The PDK used here is ASAP7 with modified .lib files: the timing, capacitance and power values were changed, while the .lef, .gds and wire RC files are unchanged. All results below are for the modified .lib, and differ from what the original PDK gives.

<file path="src/rtl/inst_mem_loader.sv">
// Byte-stream loader for the 64x32 instruction memory: packs big-endian bytes into
// words, writes them from address 0 upward and stalls the CPU until the image is in.
module inst_mem_loader #(
    parameter int ADDR_W = 6,
    parameter int DEPTH  = 64
) (
    input  logic              clk,
    input  logic              rst_n,
    input  logic              start,
    input  logic [7:0]        byte_in,
    input  logic              byte_valid,
    input  logic              byte_last,
    output logic              byte_ready,
    output logic              mem_we,
    output logic [ADDR_W-1:0] mem_wa,
    output logic [31:0]       mem_wd,
    output logic              cpu_hold,
    output logic              busy,
    output logic              done,
    output logic              error,
    output logic [ADDR_W:0]   word_count
);

    // Handshake: a byte transfers on a rising edge where byte_valid and byte_ready
    // are both 1; byte_ready depends only on state, never on the byte inputs.
    typedef enum logic [1:0] {
        IDLE  = 2'd0,
        LOAD  = 2'd1,
        WRITE = 2'd2,
        DONE  = 2'd3
    } state_t;

    localparam logic [ADDR_W:0] FULL_COUNT = (ADDR_W+1)'(DEPTH);
    localparam logic [ADDR_W:0] ONE_COUNT  = {{ADDR_W{1'b0}}, 1'b1};

    state_t            state, state_nx;
    logic [1:0]        byte_idx, byte_idx_nx;
    logic [31:0]       asm_word, asm_word_nx;
    logic              last_seen, last_seen_nx;
    logic              mem_we_nx;
    logic [ADDR_W-1:0] mem_wa_nx;
    logic [31:0]       mem_wd_nx;
    logic              cpu_hold_nx;
    logic              busy_nx;
    logic              done_nx;
    logic              error_nx;
    logic [ADDR_W:0]   word_count_nx;
    logic [31:0]       placed;
    logic              accept;

    assign byte_ready = (state == LOAD);
    assign accept     = byte_valid && byte_ready;

    // Lower bytes of asm_word are already zero, which gives the zero fill on a short tail.
    always_comb begin
        placed = asm_word;
        case (byte_idx)
            2'd0:    placed = {byte_in, 24'h000000};
            2'd1:    placed = {asm_word[31:24], byte_in, 16'h0000};
            2'd2:    placed = {asm_word[31:16], byte_in, 8'h00};
            default: placed = {asm_word[31:8], byte_in};
        endcase
    end

    always_comb begin
        state_nx      = state;
        byte_idx_nx   = byte_idx;
        asm_word_nx   = asm_word;
        last_seen_nx  = last_seen;
        mem_we_nx     = 1'b0;
        mem_wa_nx     = mem_wa;
        mem_wd_nx     = mem_wd;
        cpu_hold_nx   = cpu_hold;
        busy_nx       = busy;
        done_nx       = done;
        error_nx      = error;
        word_count_nx = word_count;

        case (state)
            IDLE, DONE: begin
                if (start) begin
                    state_nx      = LOAD;
                    byte_idx_nx   = 2'd0;
                    asm_word_nx   = 32'h0;
                    last_seen_nx  = 1'b0;
                    word_count_nx = '0;
                    error_nx      = 1'b0;
                    done_nx       = 1'b0;
                    cpu_hold_nx   = 1'b1;
                    busy_nx       = 1'b1;
                end
            end
            LOAD: begin
                if (accept) begin
                    asm_word_nx = placed;
                    if (byte_idx == 2'd3 || byte_last) begin
                        state_nx     = WRITE;
                        last_seen_nx = byte_last;
                        mem_we_nx    = 1'b1;
                        mem_wa_nx    = word_count[ADDR_W-1:0];
                        mem_wd_nx    = placed;
                        if (byte_last && byte_idx != 2'd3) begin
                            error_nx = 1'b1;
                        end
                    end else begin
                        byte_idx_nx = byte_idx + 2'd1;
                    end
                end
            end
            WRITE: begin
                word_count_nx = word_count + ONE_COUNT;
                byte_idx_nx   = 2'd0;
                asm_word_nx   = 32'h0;
                // A full memory ends the load just like an explicit last byte.
                if (last_seen || word_count_nx == FULL_COUNT) begin
                    state_nx    = DONE;
                    done_nx     = 1'b1;
                    cpu_hold_nx = 1'b0;
                    busy_nx     = 1'b0;
                end else begin
                    state_nx = LOAD;
                end
            end
            default: state_nx = IDLE;
        endcase
    end

    always_ff @(posedge clk or negedge rst_n) begin
        if (!rst_n) begin
            state <= IDLE;
        end else begin
            state <= state_nx;
        end
    end

    always_ff @(posedge clk or negedge rst_n) begin
        if (!rst_n) begin
            byte_idx   <= 2'd0;
            asm_word   <= 32'h0;
            last_seen  <= 1'b0;
            mem_we     <= 1'b0;
            mem_wa     <= '0;
            mem_wd     <= 32'h0;
            cpu_hold   <= 1'b0;
            busy       <= 1'b0;
            done       <= 1'b0;
            error      <= 1'b0;
            word_count <= '0;
        end else begin
            byte_idx   <= byte_idx_nx;
            asm_word   <= asm_word_nx;
            last_seen  <= last_seen_nx;
            mem_we     <= mem_we_nx;
            mem_wa     <= mem_wa_nx;
            mem_wd     <= mem_wd_nx;
            cpu_hold   <= cpu_hold_nx;
            busy       <= busy_nx;
            done       <= done_nx;
            error      <= error_nx;
            word_count <= word_count_nx;
        end
    end

endmodule
</file>
<file path="config.mk">
export PLATFORM = asap7
export DESIGN_NAME = inst_mem_loader
export DESIGN_NICKNAME = d
export VERILOG_FILES = /design/src/rtl/inst_mem_loader.sv
export SDC_FILE = /design/constraint.sdc
export NUM_CORES = 1
export LEC_CHECK = 0
export BUFFER_PORTS_ARGS = -buffer_cell BUFx4_ASAP7_75t_R
export CORE_MARGIN = 1.5
export CORE_UTILIZATION = 58
export CORNER = WC
export CTS_CLUSTER_DIAMETER = 15
export CTS_CLUSTER_SIZE = 20
export DETAILED_ROUTE_END_ITERATION = 10
export GPL_ROUTABILITY_DRIVEN = 0
export PLACE_DENSITY_LB_ADDON = 0.12
export SLEW_MARGIN = 5
export SYNTH_ARGS = -nofsm -noshare
export SYNTH_HDL_FRONTEND = slang
export SYNTH_SLANG_ARGS = --single-unit
export WC_NLDM_LIB_FILES = /design/modified/asap7sc7p5t_AO_RVT_SS_nldm_211120.lib /design/modified/asap7sc7p5t_INVBUF_RVT_SS_nldm_220122.lib /design/modified/asap7sc7p5t_OA_RVT_SS_nldm_211120.lib /design/modified/asap7sc7p5t_SIMPLE_RVT_SS_nldm_211120.lib /design/modified/asap7sc7p5t_SEQ_RVT_SS_nldm_220123.lib
</file>
<file path="constraint.sdc">
# times in ps, capacitances in fF
create_clock -name clk -period 480 [get_ports clk]
set_clock_uncertainty 20 [all_clocks]
set_input_delay 48 -clock clk [delete_from_list [all_inputs] [get_ports clk]]
set_output_delay 48 -clock clk [all_outputs]
set_load 0.5 [all_outputs]
</file>
<file path="asap7_excerpts/config.mk">
# From asap7/config.mk (excerpt)
# A value set with ?= is a default, which the design's own settings replace.
export DONT_USE_CELLS          = *x1p*_ASAP7* *xp*_ASAP7*
export DONT_USE_CELLS          += SDF* ICG*
export IO_PLACER_H             ?= M4
export IO_PLACER_V             ?= M5
export MIN_ROUTING_LAYER       ?= M2
export MIN_CLK_ROUTING_LAYER   ?= M4
export MAX_ROUTING_LAYER       ?= M7
</file>
<file path="asap7_excerpts/tech.lef">
# From asap7/lef/asap7_tech_1x_201209.lef (excerpt)
LAYER M1
  TYPE ROUTING ;
  DIRECTION VERTICAL ;
  PITCH 0.036 ;
  WIDTH 0.018 ;
END M1
LAYER M2
  TYPE ROUTING ;
  DIRECTION HORIZONTAL ;
  WIDTH 0.018 ;
  PITCH 0.045 0.036 ;
END M2
LAYER M3
  TYPE ROUTING ;
  DIRECTION VERTICAL ;
  PITCH 0.036 ;
  WIDTH 0.018 ;
END M3
LAYER M4
  TYPE ROUTING ;
  DIRECTION HORIZONTAL ;
  PITCH 0.048 ;
  WIDTH 0.024 ;
END M4
LAYER M5
  TYPE ROUTING ;
  DIRECTION VERTICAL ;
  PITCH 0.048 ;
  WIDTH 0.024 ;
END M5
LAYER M6
  TYPE ROUTING ;
  DIRECTION HORIZONTAL ;
  PITCH 0.064 ;
  WIDTH 0.032 ;
END M6
LAYER M7
  TYPE ROUTING ;
  DIRECTION VERTICAL ;
  PITCH 0.064 ;
  WIDTH 0.032 ;
  TYPE ROUTING ;
  DIRECTION VERTICAL ;
END M7
# From asap7/lef/asap7sc7p5t_28_R_1x_220121a.lef (excerpt)
SITE asap7sc7p5t
  CLASS CORE ;
  SIZE 0.054 BY 0.270 ;
END asap7sc7p5t
</file>
<file path="asap7_excerpts/setRC.tcl">
# From asap7/setRC.tcl (excerpt)
# kohm/um and fF/um, for estimates until the routed wires are extracted.
set_layer_rc -layer M2 -resistance 4.62311E-02 -capacitance 1.84542E-01
set_layer_rc -layer M3 -resistance 3.63251E-02 -capacitance 1.53955E-01
set_layer_rc -layer M4 -resistance 2.03083E-02 -capacitance 1.89434E-01
set_layer_rc -layer M5 -resistance 1.93005E-02 -capacitance 1.71593E-01
set_layer_rc -layer M6 -resistance 1.18619E-02 -capacitance 1.76146E-01
set_layer_rc -layer M7 -resistance 1.25311E-02 -capacitance 1.47030E-01
set_wire_rc -signal -resistance 3.23151E-02 -capacitance 1.73323E-01
set_wire_rc -clock -resistance 5.13971E-02 -capacitance 1.44549E-01
</file>
<file path="asap7_excerpts/modified/cells.lib">
/* modified .lib (not the original values) */
/* Excerpt of the modified library that the flow read. Cells: for some kinds of gate, the type with
   the most instances after synthesis of run 1. Some cells of the worst setup path after synthesis
   of run 1 are included. Some of that path's arcs have their delay table, with only the index
   points near the path's slews and loads. Of an arc's conditions, only those that set its delay on
   the path are kept. Further tables are examples, with their first few index points only. All files
   have the units and conditions of the first. Everything else is left out. */
/* /design/modified/asap7sc7p5t_AO_RVT_SS_nldm_211120.lib (modified) */
library (asap7sc7p5t_AO_RVT_SS_nldm_211120) {
  delay_model : table_lookup;
  capacitive_load_unit (1,ff);
  leakage_power_unit : "1pW";
  time_unit : "1ps";
  voltage_unit : "1V";
  nom_voltage : 0.63;
  lu_table_template (delay_template_7x7_x1) {
    variable_1 : input_net_transition;
    variable_2 : total_output_net_capacitance;
  }
  power_lut_template (power_template_7x7_x1) {
    variable_1 : input_transition_time;
    variable_2 : total_output_net_capacitance;
  }
  cell (AO21x1_ASAP7_75t_R) {
    area : 0.08748;
    leakage_power () {
      value : 1292.41;
    }
    pin (Y) {
      direction : output;
      function : "(A1 * A2) + (B)";
      max_capacitance : 46.08;
      internal_power () {
        related_pin : "B";
        when : "(!A1 * !A2)";
        rise_power (power_template_7x7_x1) {
          index_1 ("5, 10, 20");
          index_2 ("0.72, 1.44, 2.88");
          values ( \
            "0.0594485, 0.0613987, 0.0628891", \
            "0.0577265, 0.0597522, 0.0613834", \
            "0.0545604, 0.0563527, 0.0583821" \
          );
        }
      }
    }
    pin (A1) {
      direction : input;
      capacitance : 0.391025;
    }
    pin (A2) {
      direction : input;
      capacitance : 0.401472;
    }
    pin (B) {
      direction : input;
      capacitance : 0.402147;
    }
  }
  cell (AO32x1_ASAP7_75t_R) {
    area : 0.11664;
    pin (Y) {
      direction : output;
      function : "(A1 * A2 * A3) + (B1 * B2)";
      max_capacitance : 46.08;
      timing () {
        related_pin : "B1";
        timing_sense : positive_unate;
        timing_type : combinational;
        when : "(A1 * A2 * !A3 * B2)";
        cell_rise (delay_template_7x7_x1) {
          index_1 ("40, 80, 160");
          index_2 ("0.72, 1.44");
          values ( \
            "35.7327, 40.6797", \
            "44.1739, 49.323", \
            "55.9342, 61.3769" \
          );
        }
      }
    }
    pin (A1) {
      direction : input;
      capacitance : 0.354903;
    }
    pin (A2) {
      direction : input;
      capacitance : 0.290969;
    }
    pin (A3) {
      direction : input;
      capacitance : 0.327677;
    }
    pin (B1) {
      direction : input;
      capacitance : 0.315698;
    }
    pin (B2) {
      direction : input;
      capacitance : 0.283551;
    }
  }
}
/* /design/modified/asap7sc7p5t_INVBUF_RVT_SS_nldm_220122.lib (modified) */
library (asap7sc7p5t_INVBUF_RVT_SS_nldm_211120) {
  lu_table_template (delay_template_7x7_x1) {
    variable_1 : input_net_transition;
    variable_2 : total_output_net_capacitance;
  }
  power_lut_template (power_template_7x7_x1) {
    variable_1 : input_transition_time;
    variable_2 : total_output_net_capacitance;
  }
  cell (BUFx2_ASAP7_75t_R) {
    area : 0.0729;
    leakage_power () {
      value : 1923.62;
    }
    pin (Y) {
      direction : output;
      function : "A";
      max_capacitance : 92.16;
    }
    pin (A) {
      direction : input;
      capacitance : 0.5065;
    }
  }
  cell (BUFx6f_ASAP7_75t_R) {
    area : 0.1458;
    pin (Y) {
      direction : output;
      function : "A";
      max_capacitance : 184.32;
      timing () {
        related_pin : "A";
        timing_sense : positive_unate;
        timing_type : combinational;
        cell_rise (delay_template_7x7_x1) {
          index_1 ("20, 40, 80");
          index_2 ("2.88, 5.76");
          values ( \
            "28.9602, 33.1296", \
            "36.274, 40.4169", \
            "46.5792, 50.9379" \
          );
        }
      }
    }
    pin (A) {
      direction : input;
      capacitance : 1.11924;
    }
  }
  cell (INVx1_ASAP7_75t_R) {
    area : 0.04374;
    leakage_power () {
      value : 445.51;
    }
    pin (Y) {
      direction : output;
      function : "!A";
      max_capacitance : 46.08;
      internal_power () {
        related_pin : "A";
        rise_power (power_template_7x7_x1) {
          index_1 ("5, 10, 20");
          index_2 ("0.72, 1.44, 2.88");
          values ( \
            "0.0651973, 0.0662038, 0.0669193", \
            "0.0633336, 0.0647682, 0.0656116", \
            "0.061198, 0.0621899, 0.0632468" \
          );
        }
      }
    }
    pin (A) {
      direction : input;
      capacitance : 0.491951;
    }
  }
  cell (INVx3_ASAP7_75t_R) {
    area : 0.0729;
    pin (Y) {
      direction : output;
      function : "!A";
      max_capacitance : 92.16;
      timing () {
        related_pin : "A";
        timing_sense : negative_unate;
        timing_type : combinational;
        cell_rise (delay_template_7x7_x1) {
          index_1 ("80, 160, 320");
          index_2 ("1.44, 2.88, 5.76");
          values ( \
            "18.2637, 24.4984, 34.0464", \
            "23.6758, 32.3327, 45.5498", \
            "30.6281, 42.1461, 60.2384" \
          );
        }
      }
    }
    pin (A) {
      direction : input;
      capacitance : 1.39584;
    }
  }
}
/* /design/modified/asap7sc7p5t_OA_RVT_SS_nldm_211120.lib (modified) */
library (asap7sc7p5t_OA_RVT_SS_nldm_211120) {
  lu_table_template (delay_template_7x7_x1) {
    variable_1 : input_net_transition;
    variable_2 : total_output_net_capacitance;
  }
  cell (OA21x2_ASAP7_75t_R) {
    area : 0.10206;
    leakage_power () {
      value : 2645.42;
    }
    pin (Y) {
      direction : output;
      function : "(A1 * B) + (A2 * B)";
      max_capacitance : 92.16;
      timing () {
        related_pin : "A1";
        timing_sense : positive_unate;
        timing_type : combinational;
        cell_rise (delay_template_7x7_x1) {
          index_1 ("5, 10, 20");
          index_2 ("1.44, 2.88, 5.76");
          values ( \
            "24.7618, 29.5196, 37.8238", \
            "26.0173, 30.7817, 39.0886", \
            "28.8482, 33.5898, 41.9031" \
          );
        }
      }
    }
    pin (A1) {
      direction : input;
      capacitance : 0.441184;
    }
    pin (A2) {
      direction : input;
      capacitance : 0.466915;
    }
    pin (B) {
      direction : input;
      capacitance : 0.457183;
    }
  }
}
/* /design/modified/asap7sc7p5t_SIMPLE_RVT_SS_nldm_211120.lib (modified) */
library (asap7sc7p5t_SIMPLE_RVT_SS_nldm_211120) {
  lu_table_template (delay_template_7x7_x1) {
    variable_1 : input_net_transition;
    variable_2 : total_output_net_capacitance;
  }
  cell (AND3x1_ASAP7_75t_R) {
    area : 0.08748;
    leakage_power () {
      value : 1221.32;
    }
    pin (Y) {
      direction : output;
      function : "(A * B * C)";
      max_capacitance : 46.08;
    }
    pin (A) {
      direction : input;
      capacitance : 0.416988;
    }
    pin (B) {
      direction : input;
      capacitance : 0.388461;
    }
    pin (C) {
      direction : input;
      capacitance : 0.387861;
    }
  }
  cell (AND4x2_ASAP7_75t_R) {
    area : 0.11664;
    pin (Y) {
      direction : output;
      function : "(A * B * C * D)";
      max_capacitance : 92.16;
      timing () {
        related_pin : "C";
        timing_sense : positive_unate;
        timing_type : combinational;
        cell_rise (delay_template_7x7_x1) {
          index_1 ("10, 20");
          index_2 ("2.88, 5.76, 11.52");
          values ( \
            "62.5534, 75.1081, 96.5557", \
            "64.7386, 77.304, 98.7718" \
          );
        }
      }
    }
    pin (A) {
      direction : input;
      capacitance : 0.419458;
    }
    pin (B) {
      direction : input;
      capacitance : 0.38771;
    }
    pin (C) {
      direction : input;
      capacitance : 0.384952;
    }
    pin (D) {
      direction : input;
      capacitance : 0.398384;
    }
  }
  cell (MAJx2_ASAP7_75t_R) {
    area : 0.13122;
    leakage_power () {
      value : 2986.62;
    }
    pin (Y) {
      direction : output;
      function : "(A * B) + (A * C) + (B * C)";
      max_capacitance : 92.16;
      timing () {
        related_pin : "A";
        timing_sense : positive_unate;
        timing_type : combinational;
        cell_rise (delay_template_7x7_x1) {
          index_1 ("5, 10");
          index_2 ("1.44, 2.88");
          values ( \
            "45.9795, 54.5193", \
            "48.1913, 56.7073" \
          );
        }
      }
    }
    pin (A) {
      direction : input;
      capacitance : 0.46138;
    }
    pin (B) {
      direction : input;
      capacitance : 0.868371;
    }
    pin (C) {
      direction : input;
      capacitance : 0.732575;
    }
  }
  cell (NAND2x1_ASAP7_75t_R) {
    area : 0.08748;
    leakage_power () {
      value : 1183.08;
    }
    pin (Y) {
      direction : output;
      function : "(!A) + (!B)";
      max_capacitance : 46.08;
      timing () {
        related_pin : "A";
        timing_sense : negative_unate;
        timing_type : combinational;
        cell_rise (delay_template_7x7_x1) {
          index_1 ("5, 10");
          index_2 ("0.72, 1.44, 2.88");
          values ( \
            "13.5866, 17.8947, 26.3294", \
            "15.079, 19.4241, 27.8938" \
          );
        }
      }
    }
    pin (A) {
      direction : input;
      capacitance : 0.675176;
    }
    pin (B) {
      direction : input;
      capacitance : 0.674844;
    }
  }
  cell (NOR2x1_ASAP7_75t_R) {
    area : 0.08748;
    leakage_power () {
      value : 987.347;
    }
    pin (Y) {
      direction : output;
      function : "(!A * !B)";
      max_capacitance : 46.08;
      timing () {
        related_pin : "A";
        timing_sense : negative_unate;
        timing_type : combinational;
        cell_rise (delay_template_7x7_x1) {
          index_1 ("5, 10, 20");
          index_2 ("0.72, 1.44");
          values ( \
            "19.3831, 25.8468", \
            "21.6518, 28.1633", \
            "25.5791, 32.1393" \
          );
        }
      }
    }
    pin (A) {
      direction : input;
      capacitance : 0.930803;
    }
    pin (B) {
      direction : input;
      capacitance : 0.946097;
    }
  }
  cell (OR3x1_ASAP7_75t_R) {
    area : 0.08748;
    leakage_power () {
      value : 805.166;
    }
    pin (Y) {
      direction : output;
      function : "(A) + (B) + (C)";
      max_capacitance : 46.08;
      timing () {
        related_pin : "C";
        timing_sense : positive_unate;
        timing_type : combinational;
        cell_rise (delay_template_7x7_x1) {
          index_1 ("40, 80, 160");
          index_2 ("0.72, 1.44, 2.88, 5.76");
          values ( \
            "32.9525, 38.0787, 47.8854, 67.0656", \
            "41.6361, 46.8088, 56.6307, 75.9406", \
            "53.5535, 58.9526, 68.8182, 88.0266" \
          );
        }
      }
    }
    pin (A) {
      direction : input;
      capacitance : 0.538195;
    }
    pin (B) {
      direction : input;
      capacitance : 0.500685;
    }
    pin (C) {
      direction : input;
      capacitance : 0.501196;
    }
  }
  cell (TIEHIx1_ASAP7_75t_R) {
    area : 0.04374;
    leakage_power () {
      value : 0.654542;
    }
    pin (H) {
      direction : output;
      function : "1";
    }
  }
  cell (XNOR2x2_ASAP7_75t_R) {
    area : 0.16038;
    leakage_power () {
      value : 3673.56;
    }
    pin (Y) {
      direction : output;
      function : "(A * B) + (!A * !B)";
      max_capacitance : 92.16;
      timing () {
        related_pin : "A";
        timing_sense : positive_unate;
        timing_type : combinational;
        when : "B";
        cell_rise (delay_template_7x7_x1) {
          index_1 ("5, 10");
          index_2 ("1.44, 2.88");
          values ( \
            "38.3488, 45.4261", \
            "39.9403, 47.0201" \
          );
        }
      }
    }
    pin (A) {
      direction : input;
      capacitance : 0.875125;
    }
    pin (B) {
      direction : input;
      capacitance : 0.833027;
    }
  }
}
/* /design/modified/asap7sc7p5t_SEQ_RVT_SS_nldm_220123.lib (modified) */
library (asap7sc7p5t_SEQ_RVT_SS_nldm_220123) {
  lu_table_template (delay_template_7x7) {
    variable_1 : input_net_transition;
    variable_2 : total_output_net_capacitance;
  }
  power_lut_template (passive_power_template_7x1) {
    variable_1 : input_transition_time;
  }
  cell (DFFASRHQNx1_ASAP7_75t_R) {
    area : 0.37908;
    leakage_power () {
      value : 3523.86;
    }
    pin (QN) {
      direction : output;
      function : "IQN";
      max_capacitance : 46.08;
      timing () {
        related_pin : "CLK";
        timing_sense : non_unate;
        timing_type : rising_edge;
        cell_fall (delay_template_7x7) {
          index_1 ("5, 10");
          index_2 ("2.88, 5.76");
          values ( \
            "138.179, 165.511", \
            "140.648, 167.96" \
          );
        }
      }
    }
    pin (CLK) {
      direction : input;
      capacitance : 0.325487;
      internal_power () {
        when : "(!D * !RESETN * !SETN * !QN)";
        rise_power (passive_power_template_7x1) {
          index_1 ("5, 10");
          values ( \
            "0.17406, 0.172771" \
          );
        }
      }
    }
    pin (D) {
      direction : input;
      capacitance : 0.395858;
    }
    pin (RESETN) {
      direction : input;
      capacitance : 0.528019;
    }
    pin (SETN) {
      direction : input;
      capacitance : 0.769807;
    }
    ff (IQN,IQNN) {
      clear : "!SETN";
      clocked_on : "CLK";
      next_state : "!D";
      preset : "!RESETN";
    }
  }
}
</file>
The following results are with the modified .lib, not the original.
The excerpt's cells in the synthesized netlist of run 1.
Instances and area: INVx1 (count 81, area of all instances 3.543 um^2); DFFASRHQNx1 (count 78, area of all instances 29.568 um^2); AO21x1 (count 64, area of all instances 5.599 um^2); BUFx2 (count 40, area of all instances 2.916 um^2); AO32x1 (count 25, area of all instances 2.916 um^2); OA21x2 (count 23, area of all instances 2.347 um^2); AND3x1 (count 22, area of all instances 1.925 um^2); BUFx6f (count 6, area of all instances 0.875 um^2); OR3x1 (count 6, area of all instances 0.525 um^2); NAND2x1 (count 5, area of all instances 0.437 um^2); NOR2x1 (count 3, area of all instances 0.262 um^2); XNOR2x2 (count 1, area of all instances 0.160 um^2); MAJx2 (count 1, area of all instances 0.131 um^2); AND4x2 (count 1, area of all instances 0.117 um^2); INVx3 (count 1, area of all instances 0.073 um^2); TIEHIx1 (count 1, area of all instances 0.044 um^2); other types (13) (count 83, area of all instances 8.296 um^2); total (count 441, area of all instances 59.734 um^2).

Cell delays on the worst setup path before layout of run 1. No wires, ideal clock.

Path kind: reg2reg. Launch clock arrival: 0.0 ps.

Arcs: DFFASRHQNx1 (timing arc CLK->QN, edges rise->fall, slew at the input 0.0 ps, output load 5.39 fF, cell delay 159.6 ps, output arrival 159.6 ps); INVx3 (timing arc A->Y, edges fall->rise, slew at the input 111.2 ps, output load 1.51 fF, cell delay 20.7 ps, output arrival 180.3 ps); BUFx6f (timing arc A->Y, edges rise->rise, slew at the input 27.1 ps, output load 4.26 fF, cell delay 33.5 ps, output arrival 213.8 ps); AND4x2 (timing arc C->Y, edges rise->rise, slew at the input 18.6 ps, output load 3.11 fF, cell delay 65.5 ps, output arrival 279.3 ps); OR3x1 (timing arc C->Y, edges rise->rise, slew at the input 40.0 ps, output load 2.53 fF, cell delay 45.5 ps, output arrival 324.8 ps); AO32x1 (timing arc B1->Y, edges rise->rise, slew at the input 42.2 ps, output load 0.59 fF, cell delay 35.3 ps, output arrival 360.0 ps); BUFx3 (timing arc A->Y, edges rise->rise, slew at the input 16.4 ps, output load 0.40 fF, cell delay 25.6 ps, output arrival 385.7 ps).

Arrival time: 385.7 ps. Required time: 416.0 ps. Path slack: 30.3 ps.

The following results are with the modified .lib, not the original.
==> results.yml, run 1 <==
layout:
  seqCellArea_um2: 29.57
  areaGrowthSynthToFinish_pct: 18.01
  fill_cells: 555
  layout-drive-gt1-share_pct: 30.89
  diodes: 0
  nets: 581
  finish.utilization_pct: 69.88
  multi_input_area_um2: 20.12
logic_synthesis:
  avgSynthCellArea_um2: 0.1355
  synth_compound_area_share_pct: 22.16
  synth_comb_area_leader: "compound AO/OA/AOI/OAI gates"
  synth_seq_area_share_pct: 49.50
  syn_area_um2: 59.73
  synth_seq_cells: 78
  synthCells: 441
  yosys_warnings: 1
  yosysMostFrequentCell: "INVx1"
  synth_top_area_share_pct: 49.50
  synthTopCellsByCount: "INVx1 (81), DFFASRHQNx1 (78), AO21x1 (64)"
  synthArstFlopShare_pct: 100.0
  synth_top_area_cell: "DFFASRHQNx1"
  synthSimpleGateAreaFrac_pct: 11.03
  ys_types: 29
  synthTopCellsByArea: "DFFASRHQNx1 (49%), AO21x1 (9.4%), INVx1 (5.9%)"
  synth_xor_area_share_pct: 0.2685
  synth_adder_area_share_pct: 0.2197
  synth_ff_type: "DFFASRHQNx1"
clock_tree:
  cts_root_buffer: "BUFx2"
  cts_tree: "done"
  cts_sinks: 78
  numCtsBuffers: 9
  insertion_delay_ps: 108
  htree_levels: 3
  clk_pin_slew_ps: 60
  clockBufferDepth: 2
global_route:
  overflow: 0
  grt_max_degree: 79
  grt_pass1_wl_um: 1975
  grt_usage_pct: 8.691
  grt_pass1_vias: 3934
timing:
  maxSlewViolCount: 0
  finalHoldViolCount: 0
  final.min_clock_period_ps: 453.0
  finalCritPeriodShare_pct: 94.38
  max_freq_ghz: 2.207
  setup-violations-final: 0
  tightest_slew_ps: 145.7
  rsz0062_at_grt: "false"
  fin_tns_setup_ps: 0
  slew_headroom_pct: 54.47
floorplan:
  coreArea_um2: 100.9
  std_cell_rows: 37
  io_pins: 64
  die_width_um: 13.15
  initial_core_util_pct: 59.21
  die_h_um: 13.15
  die_area_um2: 172.9
setup_path:
  critPathMaxFanout: 8
  critPathKind: "reg -> out"
  cp.required_ps: 412
  cp_data_arrival_time_ps: 385
  worstSetupStartpoint: "state[1]"
  endpoint_kind: "output port"
  path_cells: "BUFx2, AND2x2, BUFx4"
  timing.rr.start: "byte_idx[0]"
  max_stage_delay_ps: 136
  worstSetupStartpointType: "flip-flop"
  cp_top_family: "flip-flops"
  r2r_setup_slack_ps: 33
  slowest_stage: "DFFASRHQNx1"
  crit_buf_inv: 2
power_and_ir_drop:
  p_leak_nw: 621.6
  p_per_area_nw_per_um2: 6837
  peakVddDrop_uv: 2841
detailed_routing:
  wl_m4_um: 172
  first_pass_iters: 4
  drc_errors: 0
  wl_m3_um: 614
  wl_per_cell_um: 1.889
  wirelength_m2_um: 404
  drt_iter0_drc: 138
  vias: 4344
  finalWirelength_um: 1222
  vias_per_cell: 6.714
  postRouteAntennaNets: 0
min_path:
  hp-class: "in -> reg"
  min_from: "byte_in[7]"
place:
  portBuffers: 63
  dp.final_hpwl_um: 816.6
flow_run:
  maxCapViolations: 0
outcome:
  status: "finished clean"
==> where the power goes <==
group / internal [mW] / leakage (nW) / total [mW] / switching (mW)
combinational: 0.109 / 462 / 0.243 / 0.134
clock: 0.0122 / 15.3 / 0.0569 / 0.0447
sequential: 0.166 / 144 / 0.182 / 0.0162
==> stage by stage <==
step	cells	setup slack [ps]	power (mW)	instance area, um^2	hold slack (ps)
after floorplan	518	30.32	0.3780	63.10	-9.570
after global placement	597	49.79	0.4202	66.69	73.79
after detailed placement	597	41.47	0.4254	66.69	73.77
after CTS	645	24.15	0.4827	70.35	1.521
after global routing	647	5.926	0.5086	70.49	3.762
final	647	26.99	0.4820	70.49	11.38
==> worst register-to-register path: stages (launching register included) <==
cell,delay [ps]
DFFASRHQNx1,160
BUFx2,73
NAND2x1,26
AND4x1,48
OR3x1,48
AO32x1,40
==> per-layer routing <==
| metal | GRT usage, % | share of wire, % |
|---|---|---|
| M3 | 17.38 | 50 |
| M4 | 3.107 | 14 |
| M7 | 0 | 0 |
| M6 | 0 | 0 |
| M2 | 19.63 | 33 |
| M5 | 2.383 | 2.5 |
==> what timing repair did <==
| item | 4_1_cts | 5_1_grt |
|---|---|---|
| endpoints found under the setup margin | 1 | 0 |
| hold buffers | 31 | 2 |
| setup buffers | 1 | 0 |
| hold endpoints to repair | 135 | 2 |
==> state kept, by name, indices dropped and copies added, names as in the netlist, 2 cells and up <==
register    cells
byte_idx        2
mem_wa          6
word_count      7
state           2
asm_word       24
mem_wd         32
==> kinds of logic (layout without fill, tap and decap cells) <==
logic type	Yosys count	count (layout)
XOR/XNOR	1	1
buffers and inverters	158	213
other	1	78
flip-flops	78	78
AO/OA/AOI/OAI	131	131
AND/OR/NAND/NOR	71	71
adder cells (fa/ha/maj)	1	1
==> cells in the final DEF, fill, tap and decap left out, drive strengths merged <==
cell type,instances
BUF,125
INV,88
DFFASRHQN,78
TIEHI,78
AO21,64
AO32,25
OA21,23
AND3,22
AND2,12
AND4,11
AO22,9
OR3,6
NAND2,6
OR2,4
OR4,4
OAI21,4
NOR2,3
AOI21,3
AND5,3
OA211,2
MAJ,1
XNOR2,1
OA22,1
==> worst paths after layout <==
kind	to	depth (start not counted)
max	byte_ready	3
min	asm_word[31]	4
max reg2reg	asm_word[29]	5
min reg2reg	busy	1
max in group asynchronous	state[1]	5
min in group asynchronous	mem_wd[0]	5
==> final cells by class <==
cell class                      count  share of cell area, %
Tap cell                           74                  3.061
Inverter                           83                  5.212
Multi-Input combinational cell    204                  28.54
Sequential cell                    78                  41.94
Tie cell                           78                  4.840
Clock buffer                       11                  1.179
Clock inverter                      5                 0.5584
Timing Repair Buffer              114                  14.66
Note: power is estimated with default switching activity, not from simulation.
==> run 2: changes to the inputs <==
Settings changed: ABC_AREA set to 1.
The following results are with the modified .lib, not the original.
==> run 2 against run 1 <==
Setup slack worse by 14 ps. First-iteration DRC count is 14% lower. Fmax is 3.1% lower. Register-to-register slack worse by 20 ps. Largest power group is now sequential cells. Clock power is 9.7% lower. Flip-flop and latch count stayed put. Core utilization is 1.3 points higher. Routed wire length is 12% lower. Synthesized cell count is 4.8% lower.
==> results.yml, run 2 <==
timing:
  holdWs_ps: 8.720
  slew_headroom_pct: 47.07
  max_freq_ghz: 2.140
  setup-violations-final: 0
  finalCritPeriodShare_pct: 97.36
  finalHoldViolCount: 0
  maxSlewViolCount: 0
  final.min_clock_period_ps: 467.3
  tightest_slew_ps: 169.4
clock_tree:
  cts_sinks: 78
  clk_pin_slew_ps: 49
  cts_tree: "done"
  clockBufferDepth: 2
  cts_root_buffer: "BUFx2"
  insertion_delay_ps: 105
  htree_levels: 3
  numCtsBuffers: 9
logic_synthesis:
  synthTopCellsByCount: "INVx1 (94), DFFASRHQNx1 (78), NAND2x1 (74)"
  synthArstFlopShare_pct: 100.0
  synth_ff_type: "DFFASRHQNx1"
  synth_seq_area_share_pct: 49.75
  yosysMostFrequentCell: "INVx1"
  synthTopCellsByArea: "DFFASRHQNx1 (50%), NAND2x1 (11%), AO22x1 (8.8%)"
  synthCells: 420
  synth_top_area_share_pct: 49.75
  syn_area_um2: 59.43
  ys_types: 23
  synth_seq_cells: 78
  avgSynthCellArea_um2: 0.1415
  synth_top_area_cell: "DFFASRHQNx1"
  yosys_warnings: 1
place:
  portBuffers: 63
  dp.final_hpwl_um: 761.8
detailed_routing:
  wirelength_m2_um: 377
  vias_per_cell: 6.020
  wl_m3_um: 559
  drt_iter0_drc: 118
  finalWirelength_um: 1076
  wl_m4_um: 104
  first_pass_iters: 2
  wl_per_cell_um: 1.653
  drc_errors: 0
  postRouteAntennaNets: 0
  top_layer: "M5"
  vias: 3919
floorplan:
  coreArea_um2: 100.9
  io_pins: 64
  die_width_um: 13.12
  initial_core_util_pct: 58.91
  die_h_um: 13.12
  die_area_um2: 172.2
  std_cell_rows: 37
global_route:
  grt_pass1_vias: 3591
  grt_usage_pct: 7.608
  grt_pass1_wl_um: 1748
  overflow: 0
  grt_max_degree: 79
power_and_ir_drop:
  p_per_area_nw_per_um2: 5133
  p_leak_nw: 715.7
  finalPower_mw: 0.3684
  peakVddDrop_uv: 2453
layout:
  final_common_cell: "INVx1"
  top_regs: "mem_wd x32, asm_word x24, word_count x7"
  largest_reg_flops: 32
  nets: 586
  layout-drive-gt1-share_pct: 23.74
  areaGrowthSynthToFinish_pct: 20.78
  final_cell_mix: "INVx1 (97), DFFASRHQNx1 (78), TIEHIx1 (78)"
  regMostFlops: "mem_wd"
  diodes: 0
setup_path:
  cp_top_family: "flip-flops"
  critPathKind: "reg -> reg"
  cp_data_arrival_time_ps: 524
  worstSetupStartpointType: "flip-flop"
  endpoint_kind: "flip-flop"
  cp.required_ps: 537
  path_cells: "INVx2, AO21x1, NAND2x2, OR2x6, BUFx5, OAI22x1, BUFx2"
  crit_buf_inv: 3
  critPathMaxFanout: 29
  max_stage_delay_ps: 150
  slowest_stage: "DFFASRHQNx1"
flow_run:
  maxCapViolations: 0
outcome:
  status: "finished clean"
min_path:
  hp-class: "in -> reg"
==> run 2: layer usage <==
metal	up-vias	GRT usage, %
M3	253	15.53
M2	2111	16.73
M5	0	2.730
M1	1508	-
M4	47	2.161
M6	0	0
M7	-	0
==> run 2: power by group <==
| part | internal (mW) | switching (mW) |
|---|---|---|
| logic | 0.0581 | 0.0985 |
| registers | 0.137 | 0.0224 |
| clock network | 0.0117 | 0.0397 |
==> run 2: cell type report <==
| type | instances | area [um^2] |
|---|---|---|
| flip-flops and latches | 78 | 29.57 |
| fillers | 550 | 29.10 |
| multi-input cells | 201 | 21.32 |
| repair buffers | 106 | 9.783 |
| inverters | 99 | 4.461 |
| tie cells | 78 | 3.412 |
| well taps | 74 | 2.158 |
| clock buffers | 12 | 0.9477 |
| clock inverters | 3 | 0.1312 |
==> run 2: worst reg2reg max path, stage delays in order (launching register included) <==
cell and delay [ps]:
DFFASRHQNx1 150, INVx2 30, AO21x1 39, NAND2x2 17
OR2x6 44, BUFx5 68, OAI22x1 38, BUFx2 36
==> run 2: final timing paths <==
path / startpoint / end / slack (ps) / depth (start not counted)
setup / recovery: byte_idx[0] / last_seen / 13 / 7
hold / removal: byte_last / error / 9 / 5
setup reg to reg: byte_idx[0] / last_seen / 13 / 7
hold reg to reg: mem_wd[29] / mem_wd[29] / 75 / 1
max in group asynchronous: rst_n / mem_wd[28] / 339 / 5
min in group asynchronous: rst_n / mem_wd[21] / 18 / 5
==> run 2: logic make-up after synthesis <==
kind of cell	Yosys count	share of synthesized area, %
and+or+nand+nor	92	14.01
DFF	78	49.75
other	1	0.07360
buffers and inverters	140	14.30
AOI/OAI and AO/OA	109	21.86
==> run 2: what timing repair did <==
action | 4_1_cts | 5_1_grt
hold buffers | 29 | 7
endpoints found under the hold margin | 143 | 36
endpoints found under the setup margin | 0 | 1
setup buffers | 0 | 3
==> run 2: through the flow <==
| step | area (um^2) | utilization (%) | cells | setup WS [ps] | setup TNS (ps) |
|---|---|---|---|---|---|
| 2_1_floorplan | 62.80 | - | 497 | 72.13 | 0 |
| 3_3_place_gp | 67.75 | 67.16 | 597 | 50.47 | 0 |
| 3_5_place_dp | 67.75 | 67.16 | 597 | 41.59 | 0 |
| 4_1_cts | 71.05 | 70.43 | 641 | 9.007 | 0 |
| 5_1_grt | 71.78 | 71.15 | 651 | -3.479 | -3.479 |
| 6_report | 71.78 | 71.15 | 651 | 12.68 | 0 |
==> run 3: changes to the inputs <==
==> constraint.sdc (replaced) <==
# times in ps, capacitances in fF
create_clock -name clk -period 480 [get_ports clk]
set_clock_uncertainty 20 [all_clocks]
set_input_delay 24 -clock clk [delete_from_list [all_inputs] [get_ports clk]]
set_output_delay 24 -clock clk [all_outputs]
set_load 0.5 [all_outputs]
The following results are with the modified .lib, not the original.
==> run 3 against run 2 <==
Global-route usage barely moved. Combinational power is essentially flat. Highest routed layer unchanged. Routed wire length down 0.37%.
==> results.yml, run 3 (synthesized netlist as in run 2, its figures left out) <==
layout:
  fill_cells: 546
  largest_reg_flops: 32
  nets: 588
  layout-drive-gt1-share_pct: 24.01
  final_cell_mix: "INVx1 (97), DFFASRHQNx1 (78), TIEHIx1 (78)"
  diodes: 0
  final_common_cell: "INVx1"
  regMostFlops: "mem_wd"
  areaGrowthSynthToFinish_pct: 21.03
  top_regs: "mem_wd x32, asm_word x24, word_count x7"
  fin_area_um2: 71.92
global_route:
  overflow: 0
  grt_pass1_wl_um: 1746
  grt_max_degree: 79
  grt_usage_pct: 7.620
  grt_pass1_vias: 3588
clock_tree:
  cts_root_buffer: "BUFx2"
  clk_pin_slew_ps: 48
  htree_levels: 3
  cts_tree: "done"
  numCtsBuffers: 9
  clockBufferDepth: 2
  insertion_delay_ps: 105
  cts_sinks: 78
setup_path:
  endpoint_kind: "flip-flop"
  worstSetupStartpointType: "flip-flop"
  ff2ff_path_depth: 7
  cp_data_arrival_time_ps: 525
  critPathMaxFanout: 29
  critPathKind: "reg -> reg"
  r2r_setup_slack_ps: 12
  cp.required_ps: 537
detailed_routing:
  postRouteAntennaNets: 0
  first_pass_iters: 4
  drt_iter0_drc: 113
  drc_errors: 0
  wl_per_cell_um: 1.642
  vias_per_cell: 6.008
  finalWirelength_um: 1072
  vias: 3923
power_and_ir_drop:
  p_leak_nw: 723.3
  finalPower_mw: 0.3682
  p_per_area_nw_per_um2: 5119
  peakVddDrop_uv: 2424
timing:
  setup-violations-final: 0
  max_freq_ghz: 2.135
  maxSlewViolCount: 0
  fin_tns_setup_ps: 0
  finalCritPeriodShare_pct: 97.57
  slew_headroom_pct: 50.87
  final.min_clock_period_ps: 468.3
  finalHoldViolCount: 0
  tightest_slew_ps: 157.2
  holdWs_ps: 5.934
floorplan:
  die_h_um: 13.12
  io_pins: 64
  initial_core_util_pct: 58.91
  coreArea_um2: 100.9
  die_area_um2: 172.2
  std_cell_rows: 37
  die_width_um: 13.12
place:
  placed_area_um2: 67.75
  portBuffers: 63
  dp.final_hpwl_um: 761.8
min_path:
  worstHoldPathCells: 6
  hp-class: "in -> reg"
outcome:
  status: "finished clean"
flow_run:
  maxCapViolations: 0
## run 3: worst max-delay path: stages, from the launching register on
cell         delay (ps)
DFFASRHQNx1         151
INVx2                30
AO21x1               38
NAND2x2              17
OR2x6                44
BUFx5                66
OAI22x1              29
BUFx2                36
## run 3: report_power, final
part	total (mW)	switching, mW	leakage [nW]	internal, mW
registers	0.160	0.0228	134	0.137
clock network	0.0514	0.0397	14.1	0.0117
logic	0.156	0.0980	575	0.0579
## run 3: area by class of cell
| type | instances | area, um^2 | area share, % |
|---|---|---|---|
| inverters | 99 | 4.461 | 6.203 |
| clock buffers | 12 | 0.9477 | 1.318 |
| repair buffers | 108 | 9.929 | 13.80 |
| flip-flops and latches | 78 | 29.57 | 41.11 |
| clock inverters | 3 | 0.1312 | 0.1824 |
| multi-input cells | 201 | 21.32 | 29.64 |
| tie cells | 78 | 3.412 | 4.744 |
| well taps | 74 | 2.158 | 3.000 |
## run 3: layer usage
layer	wire (um)	global-route usage [%]
M2	378	16.90
M3	553	15.34
M4	106	2.296
M5	34	2.730
M6	0	0
M7	0	0
## run 3: path summary, 6_finish.rpt
| check | startpoint | endpoint |
|---|---|---|
| max in group asynchronous | rst_n | mem_wa[4] |
| worst max register to register | byte_idx[0] | last_seen |
| worst min register to register | mem_wd[29] | mem_wd[29] |
| worst max-delay path | byte_idx[0] | last_seen |
| worst min-delay path | byte_last | byte_idx[0] |
| min in group asynchronous | rst_n | mem_wd[21] |
## run 3: stage by stage
step                util, %  instances  setup WS (ps)
floorplan                 -        497          72.13
global placement      67.16        597          50.47
detailed placement    67.16        597          41.59
CTS                   71.08        650          9.007
global route          71.30        653         -1.926
finish                71.30        653          11.68
## run 3: timing repair
item,in CTS,in global routing
endpoints found under the setup margin,0,1
setup buffers,0,2
hold buffers,38,1
hold endpoints to repair,150,1
